===== config.mk =====
export PLATFORM = asap7
export DESIGN_NAME = pipe_control_flat
export DESIGN_NICKNAME = d
export VERILOG_FILES = /design/src/rtl/pipe_control_if.sv /design/src/rtl/pipe_control.sv /design/src/flat_wrapper.sv
export SDC_FILE = /design/constraint.sdc
export NUM_CORES = 1
export LEC_CHECK = 0
export BUFFER_PORTS_ARGS = -buffer_cell BUFx3_ASAP7_75t_R
export CAP_MARGIN = 20
export CORE_MARGIN = 1
export CORE_UTILIZATION = 63
export CORNER = BC
export CTS_BUF_LIST = BUFx4_ASAP7_75t_R
export CTS_CLUSTER_SIZE = 14
export DETAILED_ROUTE_END_ITERATION = 8
export PLACE_DENSITY = 0.87
export SLEW_MARGIN = 20
export SYNTH_ARGS = -nofsm -noshare
export SYNTH_HDL_FRONTEND = slang
export SYNTH_SLANG_ARGS = --single-unit

===== constraint.sdc =====
# times in ps, capacitances in fF
create_clock -name pipe_control_clock_in -period 594 [get_ports pipe_control_clock_in]
set_clock_uncertainty 10 [all_clocks]
set_input_delay 89.1 -clock pipe_control_clock_in [delete_from_list [all_inputs] [get_ports pipe_control_clock_in]]
set_output_delay 89.1 -clock pipe_control_clock_in [all_outputs]
set_load 3 [all_outputs]

===== src/rtl/pipe_control_if.sv =====
// Handshake and strobe bundle between the pipeline controller (master)
// and the datapath / memory side (slave).
interface pipe_control_if #(
  parameter int CNT_W = 32
);
  logic             pipe_control_stall_in;
  logic             pipe_control_imem_req_out;
  logic             pipe_control_imem_ready_in;
  logic [6:0]       pipe_control_ins_data_in;
  logic             pipe_control_ir_set_val_out;
  logic             pipe_control_alu_en_out;
  logic             pipe_control_dmem_req_out;
  logic             pipe_control_dmem_we_out;
  logic             pipe_control_dmem_ready_in;
  logic             pipe_control_branch_taken_in;
  logic             pipe_control_reg_write_out;
  logic             pipe_control_pc_set_val_out;
  logic [1:0]       pipe_control_pc_mux_sel_out;
  logic             pipe_control_trap_out;
  logic [1:0]       pipe_control_trap_cause_out;
  logic [CNT_W-1:0] pipe_control_retired_count_out;
  logic [2:0]       pipe_control_state_out;

  modport master (
    input  pipe_control_stall_in, pipe_control_imem_ready_in, pipe_control_ins_data_in,
           pipe_control_dmem_ready_in, pipe_control_branch_taken_in,
    output pipe_control_imem_req_out, pipe_control_ir_set_val_out, pipe_control_alu_en_out,
           pipe_control_dmem_req_out, pipe_control_dmem_we_out, pipe_control_reg_write_out,
           pipe_control_pc_set_val_out, pipe_control_pc_mux_sel_out, pipe_control_trap_out,
           pipe_control_trap_cause_out, pipe_control_retired_count_out, pipe_control_state_out
  );

  modport slave (
    output pipe_control_stall_in, pipe_control_imem_ready_in, pipe_control_ins_data_in,
           pipe_control_dmem_ready_in, pipe_control_branch_taken_in,
    input  pipe_control_imem_req_out, pipe_control_ir_set_val_out, pipe_control_alu_en_out,
           pipe_control_dmem_req_out, pipe_control_dmem_we_out, pipe_control_reg_write_out,
           pipe_control_pc_set_val_out, pipe_control_pc_mux_sel_out, pipe_control_trap_out,
           pipe_control_trap_cause_out, pipe_control_retired_count_out, pipe_control_state_out
  );
endinterface


===== src/rtl/pipe_control.sv =====
// Multi-cycle pipeline sequencer: fetch, decode, execute, memory, writeback
// with illegal-opcode and bus-timeout traps.
//
//  state | meaning
//  IF    | fetch request, wait for imem ready (timeout -> TRAP)
//  ID    | legality check of latched opcode
//  EX    | one-cycle ALU enable
//  MEM   | data access for LOAD/STORE (timeout -> TRAP)
//  WB    | register write / PC update, retire
//  TRAP  | vector PC to trap handler
module pipe_control #(
  parameter int CNT_W        = 32,
  parameter int MEM_WAIT_MAX = 15
) (
  input logic           pipe_control_clock_in,
  input logic           pipe_control_reset_in,
  pipe_control_if.master bus
);

  typedef enum logic [2:0] {
    S_IF   = 3'b000,
    S_ID   = 3'b001,
    S_EX   = 3'b011,
    S_MEM  = 3'b010,
    S_WB   = 3'b110,
    S_TRAP = 3'b111
  } state_t;

  localparam logic [6:0] OP_LOAD   = 7'b0000011;
  localparam logic [6:0] OP_STORE  = 7'b0100011;
  localparam logic [6:0] OP_IMM    = 7'b0010011;
  localparam logic [6:0] OP_REG    = 7'b0110011;
  localparam logic [6:0] OP_LUI    = 7'b0110111;
  localparam logic [6:0] OP_AUIPC  = 7'b0010111;
  localparam logic [6:0] OP_BRANCH = 7'b1100011;
  localparam logic [6:0] OP_JAL    = 7'b1101111;
  localparam logic [6:0] OP_JALR   = 7'b1100111;

  localparam int WAIT_W = (MEM_WAIT_MAX > 0) ? $clog2(MEM_WAIT_MAX + 1) : 1;
  localparam logic [WAIT_W-1:0] WAIT_LIM = WAIT_W'(MEM_WAIT_MAX);

  state_t             state_q, state_d;
  logic [6:0]         opcode_q, opcode_d;
  logic [WAIT_W-1:0]  wait_q, wait_d;
  logic [1:0]         cause_q, cause_d;
  logic [CNT_W-1:0]   retired_q, retired_d;

  logic       imem_req, ir_set, alu_en, dmem_req, dmem_we;
  logic       reg_write, pc_set, trap;
  logic [1:0] pc_sel;
  logic       stall, legal, is_mem, is_store, timeout_hit;

  assign stall       = bus.pipe_control_stall_in;
  assign is_store    = (opcode_q == OP_STORE);
  assign is_mem      = (opcode_q == OP_LOAD) || is_store;
  assign legal       = (opcode_q inside {OP_LOAD, OP_STORE, OP_IMM, OP_REG, OP_LUI,
                                         OP_AUIPC, OP_BRANCH, OP_JAL, OP_JALR});
  // A ready on the limit cycle is checked first, so it always wins.
  assign timeout_hit = (MEM_WAIT_MAX > 0) && (wait_q == WAIT_LIM);

  // State and bookkeeping registers; reset overrides stall and any access.
  always_ff @(posedge pipe_control_clock_in) begin
    if (pipe_control_reset_in) begin
      state_q   <= S_IF;
      opcode_q  <= '0;
      wait_q    <= '0;
      cause_q   <= '0;
      retired_q <= '0;
    end else begin
      state_q   <= state_d;
      opcode_q  <= opcode_d;
      wait_q    <= wait_d;
      cause_q   <= cause_d;
      retired_q <= retired_d;
    end
  end

  // Next-state and strobe decode; a stall freezes all register updates.
  always_comb begin
    state_d   = state_q;
    opcode_d  = opcode_q;
    wait_d    = wait_q;
    cause_d   = cause_q;
    retired_d = retired_q;
    imem_req  = 1'b0;
    ir_set    = 1'b0;
    alu_en    = 1'b0;
    dmem_req  = 1'b0;
    dmem_we   = 1'b0;
    reg_write = 1'b0;
    pc_set    = 1'b0;
    pc_sel    = 2'b00;
    trap      = 1'b0;
    case (state_q)
      S_IF: begin
        imem_req = 1'b1;
        if (!stall) begin
          if (bus.pipe_control_imem_ready_in) begin
            ir_set   = 1'b1;
            opcode_d = bus.pipe_control_ins_data_in;
            state_d  = S_ID;
          end else if (timeout_hit) begin
            cause_d = 2'b10;
            state_d = S_TRAP;
          end else begin
            wait_d = wait_q + 1'b1;
          end
        end
      end
      S_ID: begin
        if (!stall) begin
          if (legal) begin
            state_d = S_EX;
          end else begin
            cause_d = 2'b01;
            state_d = S_TRAP;
          end
        end
      end
      S_EX: begin
        alu_en = !stall;
        if (!stall) begin
          if (is_mem) begin
            wait_d  = '0;
            state_d = S_MEM;
          end else begin
            state_d = S_WB;
          end
        end
      end
      S_MEM: begin
        dmem_req = 1'b1;
        dmem_we  = is_store;
        if (!stall) begin
          if (bus.pipe_control_dmem_ready_in) begin
            state_d = S_WB;
          end else if (timeout_hit) begin
            cause_d = 2'b10;
            state_d = S_TRAP;
          end else begin
            wait_d = wait_q + 1'b1;
          end
        end
      end
      S_WB: begin
        pc_set    = !stall;
        reg_write = !stall && !is_store && (opcode_q != OP_BRANCH);
        if ((opcode_q == OP_JAL) || (opcode_q == OP_JALR)) begin
          pc_sel = 2'b10;
        end else if ((opcode_q == OP_BRANCH) && bus.pipe_control_branch_taken_in) begin
          pc_sel = 2'b01;
        end
        if (!stall) begin
          retired_d = retired_q + 1'b1;
          wait_d    = '0;
          state_d   = S_IF;
        end
      end
      S_TRAP: begin
        trap   = 1'b1;
        pc_set = !stall;
        pc_sel = 2'b11;
        if (!stall) begin
          wait_d  = '0;
          state_d = S_IF;
        end
      end
      default: state_d = S_IF;
    endcase
  end

  // Every output reads zero while reset is held.
  logic run;
  assign run = !pipe_control_reset_in;

  assign bus.pipe_control_imem_req_out      = run & imem_req;
  assign bus.pipe_control_ir_set_val_out    = run & ir_set;
  assign bus.pipe_control_alu_en_out        = run & alu_en;
  assign bus.pipe_control_dmem_req_out      = run & dmem_req;
  assign bus.pipe_control_dmem_we_out       = run & dmem_we;
  assign bus.pipe_control_reg_write_out     = run & reg_write;
  assign bus.pipe_control_pc_set_val_out    = run & pc_set;
  assign bus.pipe_control_pc_mux_sel_out    = {2{run}} & pc_sel;
  assign bus.pipe_control_trap_out          = run & trap;
  assign bus.pipe_control_trap_cause_out    = {2{run}} & cause_q;
  assign bus.pipe_control_retired_count_out = {CNT_W{run}} & retired_q;
  assign bus.pipe_control_state_out         = {3{run}} & state_q;

endmodule

===== src/flat_wrapper.sv =====
// flat-port wrapper written by rule: the top's interface ports become plain ports
module pipe_control_flat 
#(
  parameter int CNT_W        = 32,
  parameter int MEM_WAIT_MAX = 15
)
  (pipe_control_clock_in, pipe_control_reset_in, bus_pipe_control_stall_in, bus_pipe_control_imem_ready_in, bus_pipe_control_ins_data_in, bus_pipe_control_dmem_ready_in, bus_pipe_control_branch_taken_in, bus_pipe_control_imem_req_out, bus_pipe_control_ir_set_val_out, bus_pipe_control_alu_en_out, bus_pipe_control_dmem_req_out, bus_pipe_control_dmem_we_out, bus_pipe_control_reg_write_out, bus_pipe_control_pc_set_val_out, bus_pipe_control_pc_mux_sel_out, bus_pipe_control_trap_out, bus_pipe_control_trap_cause_out, bus_pipe_control_retired_count_out, bus_pipe_control_state_out);
  pipe_control_if #(.CNT_W(CNT_W)) bus_i ();
  input logic pipe_control_clock_in;
  input logic pipe_control_reset_in;
  input wire logic [$bits(bus_i.pipe_control_stall_in)-1:0] bus_pipe_control_stall_in;
  input wire logic [$bits(bus_i.pipe_control_imem_ready_in)-1:0] bus_pipe_control_imem_ready_in;
  input wire logic [$bits(bus_i.pipe_control_ins_data_in)-1:0] bus_pipe_control_ins_data_in;
  input wire logic [$bits(bus_i.pipe_control_dmem_ready_in)-1:0] bus_pipe_control_dmem_ready_in;
  input wire logic [$bits(bus_i.pipe_control_branch_taken_in)-1:0] bus_pipe_control_branch_taken_in;
  output wire logic [$bits(bus_i.pipe_control_imem_req_out)-1:0] bus_pipe_control_imem_req_out;
  output wire logic [$bits(bus_i.pipe_control_ir_set_val_out)-1:0] bus_pipe_control_ir_set_val_out;
  output wire logic [$bits(bus_i.pipe_control_alu_en_out)-1:0] bus_pipe_control_alu_en_out;
  output wire logic [$bits(bus_i.pipe_control_dmem_req_out)-1:0] bus_pipe_control_dmem_req_out;
  output wire logic [$bits(bus_i.pipe_control_dmem_we_out)-1:0] bus_pipe_control_dmem_we_out;
  output wire logic [$bits(bus_i.pipe_control_reg_write_out)-1:0] bus_pipe_control_reg_write_out;
  output wire logic [$bits(bus_i.pipe_control_pc_set_val_out)-1:0] bus_pipe_control_pc_set_val_out;
  output wire logic [$bits(bus_i.pipe_control_pc_mux_sel_out)-1:0] bus_pipe_control_pc_mux_sel_out;
  output wire logic [$bits(bus_i.pipe_control_trap_out)-1:0] bus_pipe_control_trap_out;
  output wire logic [$bits(bus_i.pipe_control_trap_cause_out)-1:0] bus_pipe_control_trap_cause_out;
  output wire logic [$bits(bus_i.pipe_control_retired_count_out)-1:0] bus_pipe_control_retired_count_out;
  output wire logic [$bits(bus_i.pipe_control_state_out)-1:0] bus_pipe_control_state_out;
  assign bus_i.pipe_control_stall_in = bus_pipe_control_stall_in;
  assign bus_i.pipe_control_imem_ready_in = bus_pipe_control_imem_ready_in;
  assign bus_i.pipe_control_ins_data_in = bus_pipe_control_ins_data_in;
  assign bus_i.pipe_control_dmem_ready_in = bus_pipe_control_dmem_ready_in;
  assign bus_i.pipe_control_branch_taken_in = bus_pipe_control_branch_taken_in;
  assign bus_pipe_control_imem_req_out = bus_i.pipe_control_imem_req_out;
  assign bus_pipe_control_ir_set_val_out = bus_i.pipe_control_ir_set_val_out;
  assign bus_pipe_control_alu_en_out = bus_i.pipe_control_alu_en_out;
  assign bus_pipe_control_dmem_req_out = bus_i.pipe_control_dmem_req_out;
  assign bus_pipe_control_dmem_we_out = bus_i.pipe_control_dmem_we_out;
  assign bus_pipe_control_reg_write_out = bus_i.pipe_control_reg_write_out;
  assign bus_pipe_control_pc_set_val_out = bus_i.pipe_control_pc_set_val_out;
  assign bus_pipe_control_pc_mux_sel_out = bus_i.pipe_control_pc_mux_sel_out;
  assign bus_pipe_control_trap_out = bus_i.pipe_control_trap_out;
  assign bus_pipe_control_trap_cause_out = bus_i.pipe_control_trap_cause_out;
  assign bus_pipe_control_retired_count_out = bus_i.pipe_control_retired_count_out;
  assign bus_pipe_control_state_out = bus_i.pipe_control_state_out;
  pipe_control #(.CNT_W(CNT_W), .MEM_WAIT_MAX(MEM_WAIT_MAX)) u_core (.pipe_control_clock_in(pipe_control_clock_in), .pipe_control_reset_in(pipe_control_reset_in), .bus(bus_i));
endmodule

===== asap7_excerpts/config.mk =====
# Excerpt of asap7/config.mk
# A value set with ?= is a default, which the design's own settings replace.
export DONT_USE_CELLS          = *x1p*_ASAP7* *xp*_ASAP7*
export DONT_USE_CELLS          += SDF* ICG*
export MIN_ROUTING_LAYER       ?= M2
export MIN_CLK_ROUTING_LAYER   ?= M4
export MAX_ROUTING_LAYER       ?= M7

===== asap7_excerpts/tech.lef =====
# Excerpt of asap7/lef/asap7_tech_1x_201209.lef
LAYER M2
  TYPE ROUTING ;
  DIRECTION HORIZONTAL ;
  WIDTH 0.018 ;
  PITCH 0.045 0.036 ;
END M2
LAYER M3
  TYPE ROUTING ;
  DIRECTION VERTICAL ;
  PITCH 0.036 ;
  WIDTH 0.018 ;
END M3
LAYER M4
  TYPE ROUTING ;
  DIRECTION HORIZONTAL ;
  PITCH 0.048 ;
  WIDTH 0.024 ;
END M4
LAYER M5
  TYPE ROUTING ;
  DIRECTION VERTICAL ;
  PITCH 0.048 ;
  WIDTH 0.024 ;
END M5
LAYER M6
  TYPE ROUTING ;
  DIRECTION HORIZONTAL ;
  PITCH 0.064 ;
  WIDTH 0.032 ;
END M6
LAYER M7
  TYPE ROUTING ;
  DIRECTION VERTICAL ;
  PITCH 0.064 ;
  WIDTH 0.032 ;
  TYPE ROUTING ;
  DIRECTION VERTICAL ;
END M7
# Excerpt of asap7/lef/asap7sc7p5t_28_R_1x_220121a.lef
SITE asap7sc7p5t
  CLASS CORE ;
  SIZE 0.054 BY 0.270 ;
END asap7sc7p5t

===== asap7_excerpts/setRC.tcl =====
# Excerpt of asap7/setRC.tcl
# kohm/um and fF/um, for estimates until the routed wires are extracted.
set_layer_rc -layer M2 -resistance 4.62311E-02 -capacitance 1.84542E-01
set_layer_rc -layer M3 -resistance 3.63251E-02 -capacitance 1.53955E-01
set_layer_rc -layer M4 -resistance 2.03083E-02 -capacitance 1.89434E-01
set_layer_rc -layer M5 -resistance 1.93005E-02 -capacitance 1.71593E-01
set_layer_rc -layer M6 -resistance 1.18619E-02 -capacitance 1.76146E-01
set_layer_rc -layer M7 -resistance 1.25311E-02 -capacitance 1.47030E-01
set_wire_rc -signal -resistance 3.23151E-02 -capacitance 1.73323E-01
set_wire_rc -clock -resistance 5.13971E-02 -capacitance 1.44549E-01

===== asap7_excerpts/cells.lib =====
/* An excerpt, not the whole library; the values are those that the flow read. Cells: for some kinds
   of gate, the type with the most total area after synthesis. Some cells of the worst setup path
   after layout are included. Some of that path's arcs have their delay table, with only the index
   points near the path's slews and loads. Units and nominal conditions, the same in each file, are
   given once. Everything else is left out. */
/* asap7/lib/NLDM/asap7sc7p5t_INVBUF_RVT_FF_nldm_220122.lib.gz */
library (asap7sc7p5t_INVBUF_RVT_FF_nldm_211120) {
  delay_model : table_lookup;
  capacitive_load_unit (1,ff);
  leakage_power_unit : "1pW";
  time_unit : "1ps";
  voltage_unit : "1V";
  nom_temperature : 0;
  nom_voltage : 0.77;
  operating_conditions (PVT_0P77V_0C) {
    process : 1;
    temperature : 0;
    voltage : 0.77;
  }
  lu_table_template (delay_template_7x7_x1) {
    variable_1 : input_net_transition;
    variable_2 : total_output_net_capacitance;
  }
  cell (BUFx3_ASAP7_75t_R) {
    area : 0.08748;
    pin (Y) {
      direction : output;
      function : "A";
      max_capacitance : 92.16;
      timing () {
        related_pin : "A";
        timing_sense : positive_unate;
        timing_type : combinational;
        cell_fall (delay_template_7x7_x1) {
          index_1 ("20, 40");
          index_2 ("1.44, 2.88, 5.76");
          values ( \
            "16.8735, 18.4813, 21.196", \
            "21.4569, 23.1935, 26.0286" \
          );
        }
      }
    }
    pin (A) {
      direction : input;
      capacitance : 0.693513;
      rise_capacitance : 0.693366;
      fall_capacitance : 0.693513;
    }
  }
}
/* asap7/lib/NLDM/asap7sc7p5t_SIMPLE_RVT_FF_nldm_211120.lib.gz */
library (asap7sc7p5t_SIMPLE_RVT_FF_nldm_250407) {
  lu_table_template (delay_template_7x7) {
    variable_1 : input_net_transition;
    variable_2 : total_output_net_capacitance;
  }
  cell (NAND2x1_ASAP7_75t_R) {
    area : 0.08748;
    pin (Y) {
      direction : output;
      function : "(!A) + (!B)";
      max_capacitance : 46.08;
      timing () {
        related_pin : "A";
        timing_sense : negative_unate;
        timing_type : combinational;
        cell_rise (delay_template_7x7) {
          index_1 ("80, 160, 320");
          index_2 ("0.72, 1.44");
          values ( \
            "22.6271, 26.6672", \
            "31.9254, 37.2873", \
            "47.13, 54.009" \
          );
        }
      }
    }
    pin (A) {
      direction : input;
      capacitance : 1.07898;
      rise_capacitance : 1.07898;
      fall_capacitance : 1.04531;
    }
    pin (B) {
      direction : input;
      capacitance : 1.08055;
      rise_capacitance : 1.07894;
      fall_capacitance : 1.08055;
    }
  }
  cell (NOR2x1_ASAP7_75t_R) {
    area : 0.08748;
    cell_leakage_power : 45.8729;
    leakage_power () {
      value : 45.8729;
    }
    pin (Y) {
      direction : output;
      function : "(!A * !B)";
      max_capacitance : 46.08;
    }
    pin (A) {
      direction : input;
      capacitance : 1.08944;
      rise_capacitance : 1.05275;
      fall_capacitance : 1.08944;
    }
    pin (B) {
      direction : input;
      capacitance : 1.10419;
      rise_capacitance : 1.10419;
      fall_capacitance : 1.10223;
    }
  }
  cell (OR3x1_ASAP7_75t_R) {
    area : 0.08748;
    cell_leakage_power : 72.8067;
    leakage_power () {
      value : 72.8067;
    }
    pin (Y) {
      direction : output;
      function : "(A) + (B) + (C)";
      max_capacitance : 46.08;
      timing () {
        related_pin : "C";
        timing_sense : positive_unate;
        timing_type : combinational;
        cell_rise (delay_template_7x7) {
          index_1 ("10, 20, 40, 80");
          index_2 ("11.52, 23.04");
          values ( \
            "41.2496, 71.4242", \
            "43.6501, 73.8288", \
            "46.7855, 76.967", \
            "50.6587, 80.9471" \
          );
        }
      }
    }
    pin (A) {
      direction : input;
      capacitance : 0.653695;
      rise_capacitance : 0.653695;
      fall_capacitance : 0.652467;
    }
    pin (B) {
      direction : input;
      capacitance : 0.613187;
      rise_capacitance : 0.60146;
      fall_capacitance : 0.613187;
    }
    pin (C) {
      direction : input;
      capacitance : 0.646268;
      rise_capacitance : 0.633163;
      fall_capacitance : 0.646268;
    }
  }
}
/* asap7/lib/NLDM/asap7sc7p5t_SEQ_RVT_FF_nldm_220123.lib */
library (asap7sc7p5t_SEQ_RVT_FF_nldm_220123) {
  lu_table_template (delay_template_7x7) {
    variable_1 : input_net_transition;
    variable_2 : total_output_net_capacitance;
  }
  cell (DFFHQNx1_ASAP7_75t_R) {
    area : 0.2916;
    leakage_power () {
      value : 150.698;
    }
    pin (QN) {
      direction : output;
      function : "IQN";
      max_capacitance : 46.08;
      timing () {
        related_pin : "CLK";
        timing_sense : non_unate;
        timing_type : rising_edge;
        cell_fall (delay_template_7x7) {
          index_1 ("10, 20, 40");
          index_2 ("5.76, 11.52, 23.04, 46.08");
          values ( \
            "51.954, 66.7169, 93.9906, 147.409", \
            "54.6668, 69.46, 96.7046, 150.123", \
            "58.5865, 73.3693, 100.627, 154.045" \
          );
        }
      }
    }
    pin (CLK) {
      direction : input;
      capacitance : 0.52201;
      rise_capacitance : 0.517449;
      fall_capacitance : 0.52201;
    }
    pin (D) {
      direction : input;
      capacitance : 0.62135;
      rise_capacitance : 0.62135;
      fall_capacitance : 0.619256;
    }
    ff (IQN,IQNN) {
      clocked_on : "CLK";
      next_state : "!D";
    }
  }
}

# Word level (Yosys, flattened, before mapping)
# Cells that the tools add are included.
# word_totals
regBits	48
in_bits	13
output_inout_bits	47
wordCells	104
# classes
addsub	2
eq_ne	25
muxes	41
bitwise_logic	13
n_reduce_logical	18
# op_table
op	n
$add 32x1->32 const B	1
$and 32x32->32	1
$mux 4	8
$mux 3	10
$eq 7x6->1 const B	3
$eq 7x7->1 const B	3
$mux 2	8
$ne 2x2->1 const B	8
$pmux 4 s4	1
$pmux 3 s5	1
$eq 7x5->1 const B	2
$mux 1	11
$reduce_bool 9->1	1
$and 1x1->1	8
$reduce_and 8->1	1
$eq 7x2->1 const B	1
$ne 7x7->1 const B	1
$reduce_and 7->1	1
$eq 3x2->1 const B	2
$eq 3x3->1 const B	2
$pmux 2 s3	1
$reduce_and 5->1	1
$add 4x1->4 const B	1
$and 2x2->2	2
15 further kinds	20

# Logic depth before layout (Yosys ltp)
# depth
ltp_word	6
mapped_depth	7

# Worst setup path after synthesis
# No wires, ideal clock.
# synth_timing
path_type	input to output
from	in pipe_control_reset_in
to	out bus_pipe_control_imem_req_out
arrival_ps	195.9
setup_slack_ps	299.0
path_stages	4
path_cell_list	BUFx2 > BUFx2 > BUFx2 > NOR2x1
# synth_between
elab_chain_cells	2
# synth_rtl
element	line_no	text
start, declared	flat_wrapper.sv:10	input logic pipe_control_reset_in;
$logic_not 1->1	pipe_control.sv:174	assign run = !pipe_control_reset_in;
$and 1x1->1	pipe_control.sv:176	assign bus.pipe_control_imem_req_out = run & imem_req;
end, declared	flat_wrapper.sv:16	output wire logic [$bits(bus_i.pipe_control_imem_req_out)-1:0] bus_pipe_control_imem_req_out;
# Every way passes these cells.

# Worst setup path in the final report
# layout_timing
from	reg u_core.state_q[1]
to	out bus_pipe_control_ir_set_val_out
# layout_between
elab_chain_cells	3
# layout_rtl
element	line_no	text
start, declared	pipe_control.sv:42	state_t state_q, state_d;
start signal, assigned	pipe_control.sv:70	state_q <= state_d;
$logic_not 3->1	pipe_control.sv:94	case (state_q)
$mux 1	pipe_control.sv:94	
$and 1x1->1	pipe_control.sv:177	assign bus.pipe_control_ir_set_val_out = run & ir_set;
end, declared	flat_wrapper.sv:17	output wire logic [$bits(bus_i.pipe_control_ir_set_val_out)-1:0] bus_pipe_control_ir_set_val_out;
# Every way passes these cells.

# Cells and area after synthesis, for the excerpt's cell types
# synth_cells_by_type
lib_cell	n	total_area_um2
DFFHQNx1	48	13.997
NOR2x1	52	4.549
OR3x1	25	2.187
NAND2x1	20	1.750
other types (28)	205	20.762
all cells	350	43.244

# Worst setup path after layout, arc by arc
# With extracted wires. A load is pins plus wire; the timer also models wire resistance, so a delay can differ from the table's value at that load.
# layout_launch
path_type	register to output
launch_clk_at_ps	41.9
# layout_path_arcs
lib_cell	arc	edges	wire_delay_in_ps	input_slew_ps	load_cap_fF	arc_delay_ps	t_out_ps
DFFHQNx1	CLK to QN	rise to fall	0.0	19.3	17.91	81.2	123.1
NAND2x1	A to Y	fall to rise	6.1	105.1	1.27	28.9	158.1
OR3x1	C to Y	rise to rise	0.2	30.1	14.69	50.8	209.1
NOR2x1	B to Y	rise to fall	4.5	96.5	0.83	15.7	229.3
BUFx3	A to Y	fall to fall	0.1	30.9	3.26	21.3	250.6
# layout_capture
arrival_ps	251.0
required_time_ps	494.9
setup_slack_ps	243.9

==> metrics.md <==
| Metric | Value |
|---|---|
| Status | `complete, no violations` |
| Die width | `between 10 and 15 µm` |
| CTS clk-pin slew, worst paths | `19 ps` |
| Die height | `a little over 10 µm` |
| Max Cap Violations | `0` |
| Via/cell ratio | `7.13` |
| TNS Setup | `0 ps` |
| CTS H-tree depth | `2` |
| Avg Synthesized Cell Area | `0.124 µm²` |
| # fillers | `between 300 and 400` |
| Mapped Cells | `350` |
| Placer Congestion | `0.537` |
| Area leader, netlist | `DFFHQNx1` |
| DR iter-0 viols | `100` |
| Final hold viol count | `0` |
| Number of global-route vias before repair | `3119` |
| Most used routing layer | `M2` |
| Synth warn | `1` |
| Switch share | `28.9%` |
| Synth area leaders | `DFFHQNx1, NOR2x1, OR3x1, OR4x1, XOR2x2` |
| Setup crit start kind | `flop` |
| Worst-Margin Slew | `about 170 ps` |
| Initial core utilization | `65.0%` |
| Core box area | `between 60 and 70 µm²` |
| M3 wire length | `397 µm` |
| DR vias | `about 3300` |
| Largest net degree at the start of global routing | `51` |
| RSZ-0062 raised after global routing | `false` |
| Cts bufs inserted | `5` |
| Synth cell types | `32` |
| Synth top area share | `32.4%` |
| WL/cell | `1.75 µm` |
| Slew headroom | `45.8%` |
| Clock share of power | `26.9%` |
| P&R area growth vs syn | `14.2%` |
| Clock buffer depth | `2` |
| Syn Nets | `363` |
| Ant diodes | `0` |
| Top delay family on crit path | `simple AND/OR/NAND/NOR gates` |
| Post-CTS setup buffers | `0` |
| M4 Track Usage GR | `3.48%` |
| CP Max Fanout | `20` |
| Slew Limit Fails | `0` |
| I/O Pins | `60` |
| Int Power | `0.172 mW` |
| Critical path class | `reg -> out` |
| Slowest cell on the critical path | `DFFHQNx1` |
| Ratio of cells with drive above 1 in the final layout | `37.4%` |
| Final core utilization | `74.3%` |
| CP cell instances | `NAND2x1, OR3x1, NOR2x1, BUFx3` |
| Fmax | `2860 MHz` |
| Final-report setup violation count | `0` |
| Setup crit end kind | `output port` |
| WP buf/inv | `1` |
| Cell Area, Synth | `43.2 µm²` |
| CTS tree | `built` |
| GR Util All Layers | `9.32%` |
| Pwr per Cell Area | `4890 nW/µm²` |
| DPL Wire Length | `605 µm` |
| M4 Wirelength | `67 µm` |
| Port buffer count | `59` |
| Sequential Power Share | `55.6%` |
| Post-CTS resize count | `0` |
| Final period util | `58.9%` |
| Reg2reg setup slack | `294 ps` |
| M3 usage | `19.3%` |
| Grt M2 use | `20.0%` |
| WL M2 | `308 µm` |
| Residual DRC | `0` |
| Routed WL | `796 µm` |
| CTS sink cnt | `between 40 and 50` |
| Combinational power share | `17.5%` |
| Final #Nets | `408` |
| CTS root buffer | `BUFx4` |
| Final Cell Area | `49.4 µm²` |
| Hold_buf cts | `0` |
| Die footprint | `106 µm²` |
| Crit-path max cell delay | `81 ps` |
| Minimum clock period | `350 ps` |
| Crit path DAT | `251 ps` |
| First-pass GRT wire length | `1360 µm` |
| Register area share after synthesis | `32.4%` |
| Net switching power | `0.0697 mW` |
| Critical Path RT | `495 ps` |
| Skew-Pair Late Insertion Delay | `43 ps` |
| Row count | `30` |
| Maximum vdd drop | `0.00168 V` |
| Worst Hold Class | `reg -> reg` |
| Antenna viol nets, final | `0` |
| Register bit count reported by yosys | `48` |
| Drt first pass iters | `4` |
| GR Overflow Total | `0` |
| Area of placed instances | `approximately 49 µm²` |
| Static Leakage | `around 31 nW` |
worst paths after layout:
kind / startpoint / to / cells past startpoint
min: u_core.retired_q[31] / u_core.retired_q[31] / 2
max reg2reg: u_core.state_q[0] / u_core.retired_q[21] / 5
max: u_core.state_q[1] / bus_pipe_control_ir_set_val_out / 4
min reg2reg: u_core.retired_q[31] / u_core.retired_q[31] / 2
cells in the mapped netlist (all sizes together):
cell type	number
AND2	19
AND3	19
AND4	4
AND5	2
AO21	7
AO32	2
AOI211	3
AOI221	1
BUF	22
DFFHQN	48
INV	20
NAND2	20
NAND3	1
NOR2	52
NOR3	3
OA21	14
OA211	12
OA22	1
OA31	1
OAI21	13
OAI22	1
OR2	11
OR3	25
OR4	23
OR5	12
XNOR2	2
XOR2	12
layer usage:
metal	up-vias	part of all wire, %
M2	1719	39
M7	-	0
M1	1319	-
M5	0	2.8
M6	0	0
M4	32	8.4
M3	182	50
cells in the final DEF (no fill, tap or decap), types with 11 or more instances in the layout:
master and instances:
BUFx3 60, NOR2x1 52, DFFHQNx1 48, OR3x1 25
INVx1 20, NAND2x1 20, OR4x1 19, AND2x2 18
AND3x1 17, OA21x2 14, OAI21x1 13, OA211x2 12
XOR2x2 12, OR5x1 11, OR2x2 11
state kept, by name, summed over array words and instances, names as in the netlist:
| name | count |
|---|---|
| u_core.cause_q | 2 |
| u_core.opcode_q | 7 |
| u_core.retired_q | 32 |
| u_core.state_q | 3 |
| u_core.wait_q | 4 |
worst min-delay path: cells and delay by family (launching register included):
| kind | cells | cell delay [ps] |
|---|---|---|
| DFF | 1 | 40 |
| and+or+nand+nor | 1 | 13 |
| AOI/OAI and AO/OA | 1 | 7 |
cells by family (layout without fill, tap and decap cells):
| kind of cell | count (synthesis) | in the layout | share of synthesized area [%] |
|---|---|---|---|
| xor gates and xnor gates | 14 | 14 | 5.19 |
| buffers and inverters | 42 | 88 | 5.73 |
| DFF | 48 | 48 | 32.4 |
| and+or+nand+nor | 191 | 191 | 41.8 |
| AOI/OAI and AO/OA | 55 | 55 | 14.9 |
stage by stage:
stage                     cells  hold slack (ps)  total power [mW]  worst slack [ps]
after global routing        456             39.4             0.247               238
final                       456             37.6             0.241               244
after global placement      448             36.7             0.180               259
after floorplan             350             35.4             0.174               299
after detailed placement    448             37.3             0.181               259
after CTS                   456             37.6             0.242               247
power by group through the flow:
stage	Combinational (mW)	Sequential [mW]	Clock, mW
6_report	0.0422	0.134	0.0650
4_1_cts	0.0421	0.134	0.0658
3_3_place_gp	0.0414	0.139	0
2_1_floorplan	0.0386	0.135	0
3_5_place_dp	0.0420	0.139	0
5_1_grt	0.0441	0.135	0.0687
cell type report:
class | count | area (µm²) | share of cell area [%]
clock buffer | 6 | 0.612 | 1.24
clock inverter | 2 | 0.131 | 0.266
multi-input combinational | 260 | 26.8 | 54.2
timing repair buffer | 60 | 5.25 | 10.6
sequential | 48 | 14.0 | 28.3
tap | 60 | 1.75 | 3.54
inverter | 20 | 0.875 | 1.77
Power figures use the tool's default switching activity.
